--- config.mk ---
export PLATFORM = ihp-sg13g2
export DESIGN_NAME = morse_symbol_timer
export DESIGN_NICKNAME = d
export VERILOG_FILES = /design/src/rtl/morse_symbol_timer.sv
export SDC_FILE = /design/constraint.sdc
export NUM_CORES = 1
export LEC_CHECK = 0
export BUFFER_PORTS_ARGS = -buffer_cell sg13g2_buf_2
export CAP_MARGIN = 20
export CORE_AREA = 20 20 83 86
export CTS_CLUSTER_SIZE = 8
export DETAILED_ROUTE_END_ITERATION = 8
export DIE_AREA = 0 0 103 106
export PLACE_DENSITY = 0.67
export SYNTH_ARGS = -nofsm -noshare
export SYNTH_HDL_FRONTEND = slang
export SYNTH_SLANG_ARGS = --single-unit
--- constraint.sdc ---
create_clock -name clk -period 1 [get_ports clk]
set_input_delay 0.2 -clock clk [delete_from_list [all_inputs] [get_ports clk]]
set_output_delay 0.2 -clock clk [all_outputs]
set_load 0.005 [all_outputs]
--- src/rtl/morse_symbol_timer.sv ---
// -----------------------------------------------------------------------------
// morse_symbol_timer
//
// Upstream stage of the 4x2-bit symbol loader. Times key-down and key-up
// intervals of a Morse key against a tick timebase, classifies each press and
// emits one 2-bit symbol per sym_load pulse. Every letter is padded to exactly
// four symbols so the downstream loader always sees four loads per letter.
//
// Symbol codes: 2'b01 dot, 2'b10 dash, 2'b11 overlong press, 2'b00 pad.
//
// Ports:
//   clk        in   1  system clock, rising edge
//   rst        in   1  asynchronous reset, active-low
//   enable     in   1  block enable; low aborts the letter and holds in IDLE
//   key        in   1  debounced Morse key, asynchronous to clk, 1 = pressed
//   tick       in   1  one-cycle timebase strobe, one dot unit per tick
//   sym_out    out  2  symbol code, valid with sym_load, holds otherwise
//   sym_load   out  1  one-cycle strobe per emitted symbol
//   letter_end out  1  strobe coincident with the 4th sym_load of a letter
//   busy       out  1  high whenever the FSM is not in IDLE
// -----------------------------------------------------------------------------
module morse_symbol_timer #(
    parameter int unsigned DASH_TICKS       = 3,
    parameter int unsigned LETTER_GAP_TICKS = 3,
    parameter int unsigned MAX_PRESS_TICKS  = 15,
    parameter int unsigned CNT_W            = 5
) (
    input  logic       clk,
    input  logic       rst,
    input  logic       enable,
    input  logic       key,
    input  logic       tick,
    output logic [1:0] sym_out,
    output logic       sym_load,
    output logic       letter_end,
    output logic       busy
);

    localparam logic [CNT_W-1:0] DASH_C = CNT_W'(DASH_TICKS);
    localparam logic [CNT_W-1:0] GAP_C  = CNT_W'(LETTER_GAP_TICKS);
    localparam logic [CNT_W-1:0] MAX_C  = CNT_W'(MAX_PRESS_TICKS);

    localparam logic [1:0] SYM_PAD  = 2'b00;
    localparam logic [1:0] SYM_DOT  = 2'b01;
    localparam logic [1:0] SYM_DASH = 2'b10;
    localparam logic [1:0] SYM_LONG = 2'b11;

    typedef enum logic [1:0] {
        IDLE  = 2'd0,
        PRESS = 2'd1,
        GAP   = 2'd2,
        PAD   = 2'd3
    } state_t;

    state_t           state;
    logic             key_m;
    logic             key_s;
    logic             armed;
    logic [CNT_W-1:0] cnt;
    logic [1:0]       sym_cnt;

    logic [CNT_W-1:0] tick_ext;
    logic [CNT_W-1:0] press_next;
    logic [CNT_W-1:0] gap_next;
    logic [1:0]       press_code;

    // Two-flop synchronizer for the asynchronous key input.
    always_ff @(posedge clk or negedge rst) begin
        if (!rst) begin
            key_m <= 1'b0;
            key_s <= 1'b0;
        end else begin
            key_m <= key;
            key_s <= key_m;
        end
    end

    // Press count including a tick landing in the current cycle, so a release
    // that coincides with a tick still credits that tick.
    always_comb begin
        tick_ext   = {{(CNT_W-1){1'b0}}, tick};
        press_next = (cnt == MAX_C) ? MAX_C : cnt + tick_ext;
        gap_next   = cnt + tick_ext;
        if (press_next == MAX_C) begin
            press_code = SYM_LONG;
        end else if (press_next >= DASH_C) begin
            press_code = SYM_DASH;
        end else begin
            press_code = SYM_DOT;
        end
    end

    always_ff @(posedge clk or negedge rst) begin
        if (!rst) begin
            state      <= IDLE;
            cnt        <= '0;
            sym_cnt    <= '0;
            armed      <= 1'b0;
            sym_out    <= '0;
            sym_load   <= 1'b0;
            letter_end <= 1'b0;
            busy       <= 1'b0;
        end else begin
            sym_load   <= 1'b0;
            letter_end <= 1'b0;

            if (!enable) begin
                // Discard any partial letter; sym_out keeps its last value.
                state   <= IDLE;
                cnt     <= '0;
                sym_cnt <= '0;
                armed   <= 1'b0;
                busy    <= 1'b0;
            end else begin
                // A key held through a disable must be released before it
                // can start a new press.
                if (!key_s) begin
                    armed <= 1'b1;
                end

                unique case (state)
                    IDLE: begin
                        if (key_s && armed) begin
                            state <= PRESS;
                            cnt   <= '0;
                            busy  <= 1'b1;
                        end
                    end

                    PRESS: begin
                        if (key_s) begin
                            cnt <= press_next;
                        end else if (press_next == '0) begin
                            // Release with no tick: glitch, no symbol.
                            cnt <= '0;
                            if (sym_cnt != 2'd0) begin
                                state <= GAP;
                                busy  <= 1'b1;
                            end else begin
                                state <= IDLE;
                                busy  <= 1'b0;
                            end
                        end else begin
                            sym_out  <= press_code;
                            sym_load <= 1'b1;
                            sym_cnt  <= sym_cnt + 2'd1;
                            cnt      <= '0;
                            if (sym_cnt == 2'd3) begin
                                letter_end <= 1'b1;
                                state      <= IDLE;
                                busy       <= 1'b0;
                            end else begin
                                state <= GAP;
                                busy  <= 1'b1;
                            end
                        end
                    end

                    GAP: begin
                        if (key_s) begin
                            state <= PRESS;
                            cnt   <= '0;
                        end else if (gap_next >= GAP_C) begin
                            state <= PAD;
                            cnt   <= '0;
                        end else begin
                            cnt <= gap_next;
                        end
                    end

                    PAD: begin
                        // Key is ignored here; at most three pad cycles.
                        sym_out  <= SYM_PAD;
                        sym_load <= 1'b1;
                        sym_cnt  <= sym_cnt + 2'd1;
                        if (sym_cnt == 2'd3) begin
                            letter_end <= 1'b1;
                            state      <= IDLE;
                            busy       <= 1'b0;
                        end
                    end

                    default: begin
                        state <= IDLE;
                        busy  <= 1'b0;
                    end
                endcase
            end
        end
    end

endmodule

### Word-level counts from Yosys, hierarchy flattened

Index checks and enable logic that the tools add are counted.

* register bits: 17
* bits in latches: 0
* memory bits (writable): 0
* ROM bits: 0
* input port bits: 5
* output and inout bits: 5
* logic and storage cells: 86
* memories: 0

* $add $sub $neg: 2
* multipliers: 0
* divide/modulo/power cells: 0
* $lt $le $gt $ge: 2
* equality and inequality tests: 17
* shift operators: 0
* mux-type cells: 45
* bitwise gates (word level): 0
* reduce and logical (&&, ||, !) cells: 10

Operators with widths (number)
* 2-bit two-way mux: 16
* 5-bit two-way mux: 6
* 1-bit two-way mux: 16
* 5-bit one-hot mux with 3 select lines: 1
* 3-bit inequality test, second input constant: 4
* 4-bit AND reduction: 3
* 5-bit by 4-bit == test with 1-bit output, second input constant: 2
* 5-bit by 2-bit >= comparator with 1-bit output, second input constant: 2
* 4-bit by 1-bit inequality test with 1-bit output, second input constant: 2
* 2-bit one-hot mux with 2 select lines: 2
* 2-bit one-hot mux with 4 select lines: 1
* 2-bit == test, second input constant: 3
* 2-bit inequality test, second input constant: 3
* 5-bit by 1-bit adder with 5-bit output: 1
* 5-bit zero test: 1
* 4-bit inequality test, second input constant: 1
* 1-bit one-hot mux with 2 select lines: 2
* 2-bit nonzero test: 2
* 3-bit by 1-bit inequality test with 1-bit output, second input constant: 1
* 1-bit one-hot mux with 3 select lines: 1
* 3-bit AND reduction: 1
* 2-bit by 1-bit adder with 2-bit output, second input constant: 1
* 2-bit by 1-bit == test with 1-bit output, second input constant: 1
* 2-bit zero test: 1
* other kinds (2): 2

### Longest topological paths before layout

Gate-level depths: netlist of the first run.

* depth in word-level cells: 8
* depth in mapped cells: 6
* depth with buffers taken out: 5

### Worst setup path before layout of the first run

Ideal clock, no wire load.

* path kind: register to register
* from: register cnt[4]
* to: register cnt[0]
* library setup time: 128 ps
* arrival: 860 ps
* required time: 872 ps
* path slack: 13 ps
* stages on the path, launching flop included: 6
* path buffers: 0
* period minus slack after synthesis: 987 ps
* cells stage by stage: dfrbpq_1 -> and4_2 -> a22oi_1 -> o21ai_1 -> a21oi_1 -> o21ai_1

* longest elaborated chain between the ends: 6
* elaborated cells between the ends (all ways): 9
* classes of those cells: 1 x add/sub; 1 x order compare; 1 x eq/ne; 6 x mux

Ends and longest elaborated chain
* start: declaration: RTL line 59 `logic [CNT_W-1:0] cnt;`
* start signal: assignment: RTL line 132 `cnt <= press_next;`
* start signal: assignment: RTL line 167 `cnt <= gap_next;`
* 5-bit by 1-bit adder with 5-bit output: RTL line 83 `gap_next = cnt + tick_ext;`
* 5-bit by 2-bit >= comparator with 1-bit output: RTL line 163 `end else if (gap_next >= GAP_C) begin`
* 5-bit two-way mux: RTL line 163
* 5-bit two-way mux: RTL line 160 `if (key_s) begin`
* 5-bit one-hot mux with 3 select lines (*): RTL line 121 `unique case (state)`
* 5-bit two-way mux (*): RTL line 107 `if (!enable) begin`

Mark *: on every way between the ends. The rest lies on a longest branch, timed or not.
A chain may end at the register's enable or synchronous reset.

### Worst setup path in the final report of the first run

* from: register cnt[4]
* to: register state[1]

* longest elaborated chain between the ends: 7
* elaborated cells between the ends (all ways): 11
* classes of those cells: 1 x add/sub; 1 x order compare; 2 x eq/ne; 5 x mux; 2 x reduce/logical

Ends and longest elaborated chain
* 5-bit by 1-bit adder with 5-bit output / 5-bit by 4-bit == test with 1-bit output (equally long branches): RTL line 82, 83
* 5-bit two-way mux: RTL line 82 `press_next = (cnt == MAX_C) ? MAX_C : cnt + tick_ext;`
* 5-bit zero test: RTL line 133 `end else if (press_next == '0) begin`
* 2-bit two-way mux: RTL line 133
* 2-bit two-way mux: RTL line 131 `if (key_s) begin`
* 2-bit one-hot mux with 4 select lines: RTL line 121
* 2-bit two-way mux: RTL line 107
* end signal: assignment: RTL line 109 `state <= IDLE;`
* end signal: assignment: RTL line 124 `state <= PRESS;`
* end signal: assignment: RTL line 137 `state <= GAP;`
* end: declaration: RTL line 55 `state_t state;`

Several ways; a longest one is shown, not always the timed one. The select of a mux whose other input is x is not followed.

==> impl_summary.md, run 1 <==
Timing
The final hold violation count came to 0. The worst relative slew slack is 89.8%. Setup violations remaining at the end of the flow were counted as 7. The transition at the pin with the smallest max-transition slack is 0.257 ns. The final critical path takes up 107% of the cycle. The final number of max-transition violations came to 0. The final-layout setup total negative slack is -0.292 ns. The least setup slack across all paths after layout is -0.0671 ns.

The worst slack on hold paths is 0.0941 ns. Setup repair after global routing could not meet its margin everywhere. Derived from the worst setup path, the maximum achievable clock frequency is 0.937 GHz. The number of max-fanout violations in the final report was 0. The setup skew after layout is 0.00455 ns. The final period demand of the worst path is 1.07 ns.

Logic synthesis
Of the synthesized area, sequential elements account for 47.6%. The number of distinct library cells after synthesis is 26. The top-area cell type share of the netlist area is 47.6%.

The cell area that synthesis handed to floorplanning was 0.00175 mm². The flip-flop and latch count after synthesis is 17. The cell type with the largest total area after synthesis is dfrbpq_1.

For this run, the number of Yosys warnings is 1. Dividing the synthesized area by the synthesized cell count gives 15.2 µm². The net count after synthesis is 120.

In the post-synthesis netlist, the biggest area contributors are dfrbpq_1 (48%), o21ai_1 (7.8%), a21oi_1 (6.7%). For this run, the leading register cell type out of synthesis is dfrbpq_1. The synthesized instance count is 115.

Run
Across the run, the number of max-cap violations was 0.

CTS
The post-CTS clock slew at the launch and capture registers of the worst setup and hold paths is 0.06 ns. TritonCTS built the clock tree. No sink is reached through more buffers than the 2 on the longest clock path. For this design, the sink count on the clock tree is 17.

At the later pin of the worst-skew pair, clock insertion delay measures 0.19 ns. TritonCTS created 5 clock buffers. The maximum level of the CTS H-tree is 2. The tree is rooted in a buf_2.

Critical path
The critical path data arrival time is 1.13 ns. The maximum net fanout on the critical path is 4. For the worst setup path, the data required time is 1.07 ns. STA classifies the critical path startpoint as a flop. The buffers plus inverters on the worst setup path is 2. The type of the setup path with the least slack is reg -> reg. The worst stage delay on the critical path is 0.20 ns.

The slowest stage of the critical path belongs to the cell dfrbpq_2. STA classifies the critical path endpoint as a flop. The signal on the critical path passes through buf_2, nor3_2, buf_1, a22oi_1, mux2_1, a21oi_2, a21oi_1.

The cell family contributing the most delay on the critical path is compound AO/OA/AOI/OAI gates.

Global route
The first global-routing pass estimated 5.34 mm of wire. The pin count of the biggest net entering global routing is 9. The overall track demand over capacity in global routing is 4.39%.

The via count of the first global-routing pass is 927. After global routing the overflow that remains totals 0. The initial antenna violation count is 0.

Power and ir drop
In this run the power density over the cells is 930 mW/mm². For this design the static power due to leakage is 114 nW. The maximum VDD drop is 4640 µV. The post-route total power is 1.95 mW.

Detailed routing
The routed layout has 918 vias. The detailed-routing iteration count for the pre-antenna-repair pass is 4. In the final routing, the length of wire on Metal2 measures 1.65 mm.

After detailed routing, the number of vias per cell comes to 5.88. The iteration-0 DRC count of the detailed router is 47. Dividing the detail-routed wire length by the instance count gives 20.1 µm. For this block, the routed nets add up to 3.14 mm of wire. After detailed routing, the Metal4 layer carries 96 µm of wire. The count of nets left with antenna violations once routing finished came out at 0. The number of remaining DRC errors is 0. After detailed routing, the Metal3 layer carries 1.37 mm of wire.

Final layout
The repair_antennas step left the layout with diodes totalling 0. The post-layout instance count excluding filler cells is 156. For this run, the share of the core covered by cells in the final layout is 55.6%. For this run, the post-layout net count is 160.

Fill cells in the final layout number 220. The layout cell share with drive strength beyond 1 is 20.5%. Relative to the synthesized area, the layout overhead comes to 19.9%.

Floorplanning
Tap insertion was completed with 0 tapcells. For this design the top-level I/O count stands at 10. The initial core utilization is 46.4%. Row generation in the floorplan step produced 16 rows. The area enclosed by the die boundary is 0.0109 mm².

The horizontal die dimension is 103 µm. In this run the vertical extent of the chip is 106 µm. The area of the core is 0.00377 mm².

Placement
At the end of routability-driven placement, the weighted congestion stood at 0.471. Detailed placement finished with a half-perimeter wire length of 2.38 mm. After detailed placement, the design holds a cell count of 144. In this run the tool buffered the top-level ports with 9 buffer cells.

Outcome
The final reports fail on setup timing. The flow ran to the end, but the final reports show violations.

Min path
The path class of the tightest hold or removal check is in -> reg.
## final timing paths
check / cells after the start / start / slack [ns] / to
setup / recovery: 7 / cnt[4]$_DFFE_PN0P_ / -0.07 / state[1]$_DFFE_PN0P_
hold / removal: 1 / key / 0.09 / key_m$_DFF_PN0_
setup reg to reg: 7 / cnt[4]$_DFFE_PN0P_ / -0.07 / state[1]$_DFFE_PN0P_
hold reg to reg: 0 / key_m$_DFF_PN0_ / 0.20 / key_s$_DFF_PN0_
max in group asynchronous: 2 / rst / 0.53 / sym_out[1]$_DFFE_PN0P_
min in group asynchronous: 1 / rst / 0.19 / key_m$_DFF_PN0_
## metal layers
layer | track usage, % | part of all wire [%]
Metal2 | 11.4 | 53
Metal3 | 6.85 | 43
Metal4 | 0 | 3.1
Metal5 | 0 | 0.86
## sequential cells by signal (all words and copies together), names as in the netlist
signal / cells
busy: 1
key_m: 1
state: 2
armed: 1
sym_out: 2
sym_cnt: 2
letter_end: 1
sym_load: 1
cnt: 5
key_s: 1
## area by class of cell
cell class	instances	area (µm²)	area share, %
clock buffers	5	45.4	2.16
clock inverters	3	16.3	0.778
inverters	6	32.7	1.56
multi-input cells	89	880	41.9
flip-flops and latches	17	840	40.0
repair buffers	36	285	13.6
## layout by cell type, fill, tap and decap left out, types with 6 or more instances in the layout
cell type,count
nor2_1,10
nand2_1,10
buf_1,23
inv_1,9
o21ai_1,15
a21oi_1,10
and2_1,6
dfrbpq_1,13
buf_2,18
## stage by stage
stage               instance area [µm²]  setup WS, ns
detailed placement                 1960       -0.0785
global placement                   1960       -0.0487
finish                             2100       -0.0671
CTS                                2060       -0.0631
floorplan                          1750        0.0125
global route                       2100        -0.133
## where the power goes
| group | switching (mW) | total [mW] | internal, mW |
|---|---|---|---|
| Sequential | 0.0755 | 1.17 | 1.09 |
| Clock | 0.161 | 0.269 | 0.108 |
| Combinational | 0.279 | 0.516 | 0.237 |
## cells in the mapped netlist (3+ instances only)
library cell	count
dfrbpq_1	17
nand3b_1	3
and2_1	6
nor3_1	3
nand3_1	3
o21ai_1	15
inv_1	6
a21oi_1	13
a22oi_1	4
nand2_1	11
nand2b_1	4
nor2_1	10
or2_1	4
## what timing repair did
item	4_1_cts	5_1_grt
gates resized for setup	3	9
pin swaps	2	7
setup endpoints to repair	7	13
endpoints found under the hold margin	0	0
setup buffers	4	1
hold buffers	0	0
## logic make-up (layout without fill, tap and decap cells)
logic type	count (synthesis)	after routing	share of synthesized area, %
AOI/OAI and AO/OA	33	33	17.8
xor gates and xnor gates	2	2	1.66
buffers and inverters	9	50	4.15
DFF	17	17	47.6
muxes	2	2	2.07
and+or+nand+nor	52	52	26.7
(Power assumes the default switching activity.)
==> run 2: changes to the inputs <==
- PLACE_DENSITY: 0.67 -> default
- clock period: 1 -> 1.35 ns (I/O delays scaled with it)
==> impl_summary.md, run 2 (synthesis gave the netlist of run 1 again) <==
CTS
CTS built an H-tree with a depth of 2. The cell sitting at the root of the clock tree is a buf_2. The number of clock sinks seen by CTS is 17.

After clock tree synthesis, the clock-pin slew on the worst setup and hold paths is 0.05 ns. The clock passes through at most 2 buffers. The number of gates resized after CTS was 0. The number of buffers inserted to repair setup after CTS is 0. The number of CTS-inserted buffers is 5. The number of hold buffers added after CTS was 0. TritonCTS built the clock tree. The clock latency at the later pin of the worst-skew pair is 0.20 ns.

Power and ir drop
The internal power component is 1.04 mW. In this run the power density over the cells is 736 mW/mm². The maximum VDD drop is 5500 µV. In this run, flip-flops and latches consume 61.9% of the power. The proportion of power drawn by the clock network is 14.3%.

The post-route total power is 1.39 mW. The switching power of the nets is 0.350 mW. Of the total power, the share spent switching nets is 25.1%.

Per report_power, the combinational group accounts for 23.8% of the total. The analysis attributes to cell leakage a power of 123 nW.

Outcome
The flow ran to the end, and the final reports show no timing, DRC or antenna violations.

Critical path
The type of the setup path with the least slack is reg -> reg. Traced cell by cell, the critical path runs through and4_2, a22oi_1, o21ai_1, a21oi_1, o21ai_1. The critical path data arrival time is 1.24 ns. The endpoint class of the critical path is a flop. The worst stage delay on the critical path is 0.26 ns. The slowest stage of the critical path is the dfrbpq_1 cell. Of all nets on the critical path, the largest fanout is 6. The required time of the worst setup path is 1.41 ns. STA classifies the critical path startpoint as a flop. The most frequent cell on the critical path is o21ai_1.

Floorplanning
The inserted tap cell count is 0. The floorplan step set the die width to 103 µm. The initial core utilization is 46.4%. The number of core rows is 16. The die is 106 µm tall. The floorplan step defined a die boundary enclosing 0.0109 mm².

The number of top-level pins is 10. The floorplan step defined a core boundary enclosing 0.00377 mm².

Timing
The worst path uses 87.2% of the clock period. The final hold violation count is 0. Setup violations remaining at the end of the flow were counted as 0. Headroom to the max-slew limit came out at 89.2%. Setup repair after global routing left no endpoint under its margin.

The number of max-fanout violations in the final report is 0. Across the routed clock network, the largest skew measured is 0.00918 ns. For this run, the top clock speed supported by timing is 0.849 GHz. The transition at the pin with the smallest max-transition slack is 0.272 ns. The final-layout setup total negative slack is 0 ns. The final period demand of the worst path is 1.18 ns.

The final number of max-transition violations is 0.

Global route
The first global-routing pass estimated 4.62 mm of wire. The pin count of the biggest net entering global routing is 9. The overall track demand over capacity in global routing is 3.90%. The leftover overflow at the end of global routing is 0. The initial antenna violation count is 0.

The via count of the first global-routing pass is 843.

Detailed routing
After the first detailed-routing iteration, the DRC count stood at 62. Routed signal wires occupy layers up through Metal4. The total Metal4 wirelength after detailed routing is 55 µm. The routed layout has 826 vias. For this run, the detailed router's first-pass iteration total came to 4. The mean number of vias per cell is 6.16. Dividing the detail-routed wire length by the instance count gives 20.2 µm.

The wire length on Metal3 is 1.23 mm. In this run the remaining antenna-violating nets after routing total 0. After detailed routing, the number of remaining DRC violations is 0. The detailed router put a total of 1.42 mm of wire on Metal2.

Summed over all layers, the routed wires come to 2.70 mm.

Final layout
Leaving out fill and tap cells, the most frequent cells in the layout are dfrbpq_1 (17), o21ai_1 (15), buf_2 (14), a21oi_1 (13), nand2_1 (11). From synthesis to final layout, the design area changed by 7.98%. In the final design database the tool counted 138 nets.

The top register by number of flip-flops is cnt. The most common cell after layout, fill and taps aside is dfrbpq_1. The repair_antennas step left the layout with diodes totalling 0. The layout cell share with drive strength beyond 1 is 13.4%.

The number of flip-flops in the largest register is 5.

Run
The max-capacitance violation count is 0.

Placement
The placer's final routability congestion estimate is 0.474. Detailed placement ended at an HPWL of 2.03 mm. The count of buffers added on input and output ports is 9.

Min path
The path category of the worst min-delay check is in -> reg.
-- run 2: per-layer routing --
layer | vias up | track usage (%)
Metal4 | 0 | 0
Metal3 | 12 | 6.22
Metal5 | - | 0
Metal1 | 447 | -
Metal2 | 367 | 9.93
-- run 2: critical path, delay by kind of cell, from the launching register on --
kind	cells	cell delay [ns]
and+or+nand+nor	1	0.23
AOI/OAI and AO/OA	4	0.56
DFF	1	0.26
-- run 2: worst paths after layout --
kind | from | to | slack, ns | depth (start not counted)
setup reg to reg | cnt[4]$_DFFE_PN0P_ | cnt[0]$_DFFE_PN0P_ | 0.17 | 5
setup / recovery | cnt[4]$_DFFE_PN0P_ | cnt[0]$_DFFE_PN0P_ | 0.17 | 5
hold reg to reg | key_m$_DFF_PN0_ | key_s$_DFF_PN0_ | 0.20 | 0
min in group asynchronous | rst | key_m$_DFF_PN0_ | 0.25 | 1
max in group asynchronous | rst | sym_out[0]$_DFFE_PN0P_ | 0.81 | 2
hold / removal | key | key_m$_DFF_PN0_ | 0.16 | 1
-- run 2: metrics by stage --
step / setup slack [ns] / cells / cell area [µm²] / util (%) / hold slack (ns)
3_3_place_gp: 0.171 / 126 / 1830 / 48.5 / 0.185
4_1_cts: 0.174 / 134 / 1890 / 50.1 / 0.159
5_1_grt: 0.0685 / 134 / 1890 / 50.1 / 0.138
6_report: 0.172 / 134 / 1890 / 50.1 / 0.164
2_1_floorplan: 0.334 / 115 / 1750 / - / 0.184
3_5_place_dp: 0.150 / 126 / 1830 / 48.5 / 0.187
-- run 2: layout make-up --
cell class,count,area (µm²)
inverter,6,32.7
sequential,17,833
clock inverter,3,16.3
multi-input combinational,89,846
timing repair buffer,14,118
clock buffer,5,45.4
fill,234,1880
-- run 2: power by group through the flow --
stage	combinational, mW	sequential, mW	clock (mW)
floorplan	0.251	0.856	0
global placement	0.328	0.874	0
detailed placement	0.329	0.877	0
CTS	0.335	0.863	0.203
global route	0.382	0.873	0.225
finish	0.331	0.862	0.198
==> run 3: changes to the inputs <==
- BUFFER_PORTS_ARGS: -buffer_cell sg13g2_buf_2 -> default
- DONT_BUFFER_PORTS: default -> 1
==> impl_summary.md, run 3 (synthesis gave the netlist of run 1 again) <==
Power and ir drop
In this run switching power makes up 24.3% of total power. The proportion of power drawn by the clock network is 14.3%. The maximum VDD drop is 6090 µV. The internal power component is 1.02 mW. The power per cell area is 751 mW/mm². Combinational logic burns 20.7% of the power. Of the total power, registers draw 65.0%.

For this design the total switching power over the nets is 0.326 mW. In this run the static leakage power is 131 nW.

Critical path
The required time of the worst setup path is 1.41 ns. STA classifies the critical path startpoint as a flop. Data on the critical path arrives at its endpoint at 1.24 ns. The type of the setup path with the least slack is reg -> reg. On the worst path, the slowest cell contributes a delay of 0.30 ns. The standard cell with the maximum stage delay on the critical path is a221oi_1. The critical path goes through and4_2, a221oi_1, and3_1, a22oi_1, o21ai_1. Of all nets on the critical path, the largest fanout is 8. STA classifies the critical path endpoint as a flop.

Timing
The clock arrives with 0.00367 ns of skew. The maximum clock frequency is 0.851 GHz. The transition at the pin with the smallest max-transition slack is 0.309 ns. The setup violation total in the final timing report is 0.

The final period demand of the worst path is 1.18 ns. The final hold violation count is 0. Setup repair after global routing left no endpoint under its margin.

In the final timing run, aggregate negative setup slack is 0 ns. The number of max-fanout violations in the final report came to 0. Once routing completed, OpenROAD measured the worst setup slack at 0.174 ns. The worst relative slew slack is 87.7%. The final number of max-transition violations is 0. Of the available clock period, the critical path in the final layout requires 87.1%.

Detailed routing
The routed wirelength normalized by instance count is 21.5 µm. After detailed routing, the total wire length is 2.63 mm. The detail route stage leaves a number of antenna-violating nets equal to 0. For this block, the initial DRC count from the detailed router was 43.

Summing over every cut layer, the via total after detailed routing is 813. The number of remaining DRC errors is 0. The pre-antenna-repair detailed-routing pass consisted of 4 iterations.

Using the TritonRoute via totals, the vias-per-cell ratio works out to 6.66.

Run
Max-cap violations in this run came to 0.

Global route
Entering global routing, the biggest net connects 18 pins. The leftover overflow at the end of global routing is 0. The global-route wire length before repair is 4.51 mm. Across every metal layer, demand over resource in global routing totals 3.84%. The via count of the first global-routing pass is 764. The initial antenna violation count is 0.

CTS
The hold buffer count at cts is 0. CTS built an H-tree with a depth of 2. The clock tree from TritonCTS is done. The clock reaches the later pin of the worst-skew pair after 0.19 ns.

The post-CTS clock slew at the launch and capture registers of the worst setup and hold paths is 0.05 ns. The cell sitting at the root of the clock tree is a buf_2. The number of clock sinks seen by CTS is 17. Counting along the longest clock path gives a buffer depth of 2. Counting the buffers created by CTS gives 5. Post-CTS timing repair inserted 0 buffers for setup. The count of cells resized by post-cts repair is 0.

Floorplanning
The horizontal die dimension is 103 µm. The initial core utilization is 46.4%. The inserted tap cell count is 0.

The floorplan step set the die height to 106 µm. During I/O placement, the number of pins put on the boundary was 10. The floorplan has 16 rows. The area of the core is 0.00377 mm².

The area enclosed by the die boundary is 0.0109 mm².

Placement
The pre-CTS worst setup slack is 0.165 ns. At the end of routability-driven placement, the weighted congestion stood at 0.478. The count of buffers added on input and output ports is 0. In this run, placement finished with an instance count of 114.

Detailed placement finished with a half-perimeter wire length of 1.93 mm.

Final layout
The fill cell instance count of the final layout is 228. The post-layout instance count excluding filler cells is 122. 0 antenna diodes ended up in the layout. For this run, the post-layout net count is 126. The post-synthesis to final-layout area growth is 2.07%.

The register with the most flip-flops in the layout has 5 of them. The register with the most flip-flops in the final layout is cnt. The most common cell after layout, fill and taps aside is dfrbpq_1.

The layout cell share with drive strength beyond 1 is 7.38%. In the layout the commonest cells are dfrbpq_1 (17), o21ai_1 (15), a21oi_1 (13), nand2_1 (11), nor2_1 (10).

Min path
The path class of the tightest hold or removal check is in -> reg.

Outcome
The run finished with clean final reports.
run 3: cell types whose count changed in the layout (fill, tap and decap cells not counted), sizes merged:
cell / delta
buf: -12
run 3: final cells by class:
class,instances,area [µm²],area share [%]
multi-input combinational,89,846,47.3
sequential,17,833,46.6
clock buffer,5,45.4,2.54
inverter,6,32.7,1.83
clock inverter,3,16.3,0.914
timing repair buffer,2,14.5,0.812
run 3: worst paths after layout:
| check | startpoint | end | slack (ns) | cells past startpoint |
|---|---|---|---|---|
| worst max-delay path | cnt[1]$_DFFE_PN0P_ | sym_out[0]$_DFFE_PN0P_ | 0.17 | 5 |
| worst min-delay path | key | key_m$_DFF_PN0_ | 0.11 | 0 |
| worst max register to register | cnt[1]$_DFFE_PN0P_ | sym_out[0]$_DFFE_PN0P_ | 0.17 | 5 |
| worst min register to register | key_m$_DFF_PN0_ | key_s$_DFF_PN0_ | 0.20 | 0 |
| max in group asynchronous | rst | sym_out[1]$_DFFE_PN0P_ | 1.15 | 0 |
| min in group asynchronous | rst | busy$_DFFE_PN0P_ | 0.17 | 0 |
run 3: power groups by stage:
stage	Clock (mW)	Sequential, mW	Combinational [mW]
2_1_floorplan	0	0.856	0.251
3_3_place_gp	0	0.884	0.275
3_5_place_dp	0	0.885	0.276
4_1_cts	0.198	0.874	0.280
5_1_grt	0.217	0.887	0.322
6_report	0.191	0.873	0.278
run 3: critical path, delay by kind of cell (launching register included):
family	cells	cell delay, ns
compound gates	3	0.46
simple gates	2	0.34
flops	1	0.24
run 3: stage by stage:
step                total power, mW  util (%)  hold slack [ns]  cell area [µm²]
finish                         1.34      47.4            0.105             1790
global route                   1.43      47.4           0.0740             1790
CTS                            1.35      47.4           0.0953             1790
detailed placement             1.16      45.7            0.184             1730
global placement               1.16      45.7            0.184             1730
floorplan                      1.11         -            0.184             1750
run 3: per-layer routing:
layer | vias up | share of wire, % | wire, µm | track usage, %
Metal5 | - | 0 | 0 | 0
Metal2 | 372 | 51 | 1330 | 10.1
Metal4 | 0 | 3.5 | 93 | 0
Metal1 | 424 | - | - | -
Metal3 | 17 | 46 | 1200 | 5.89
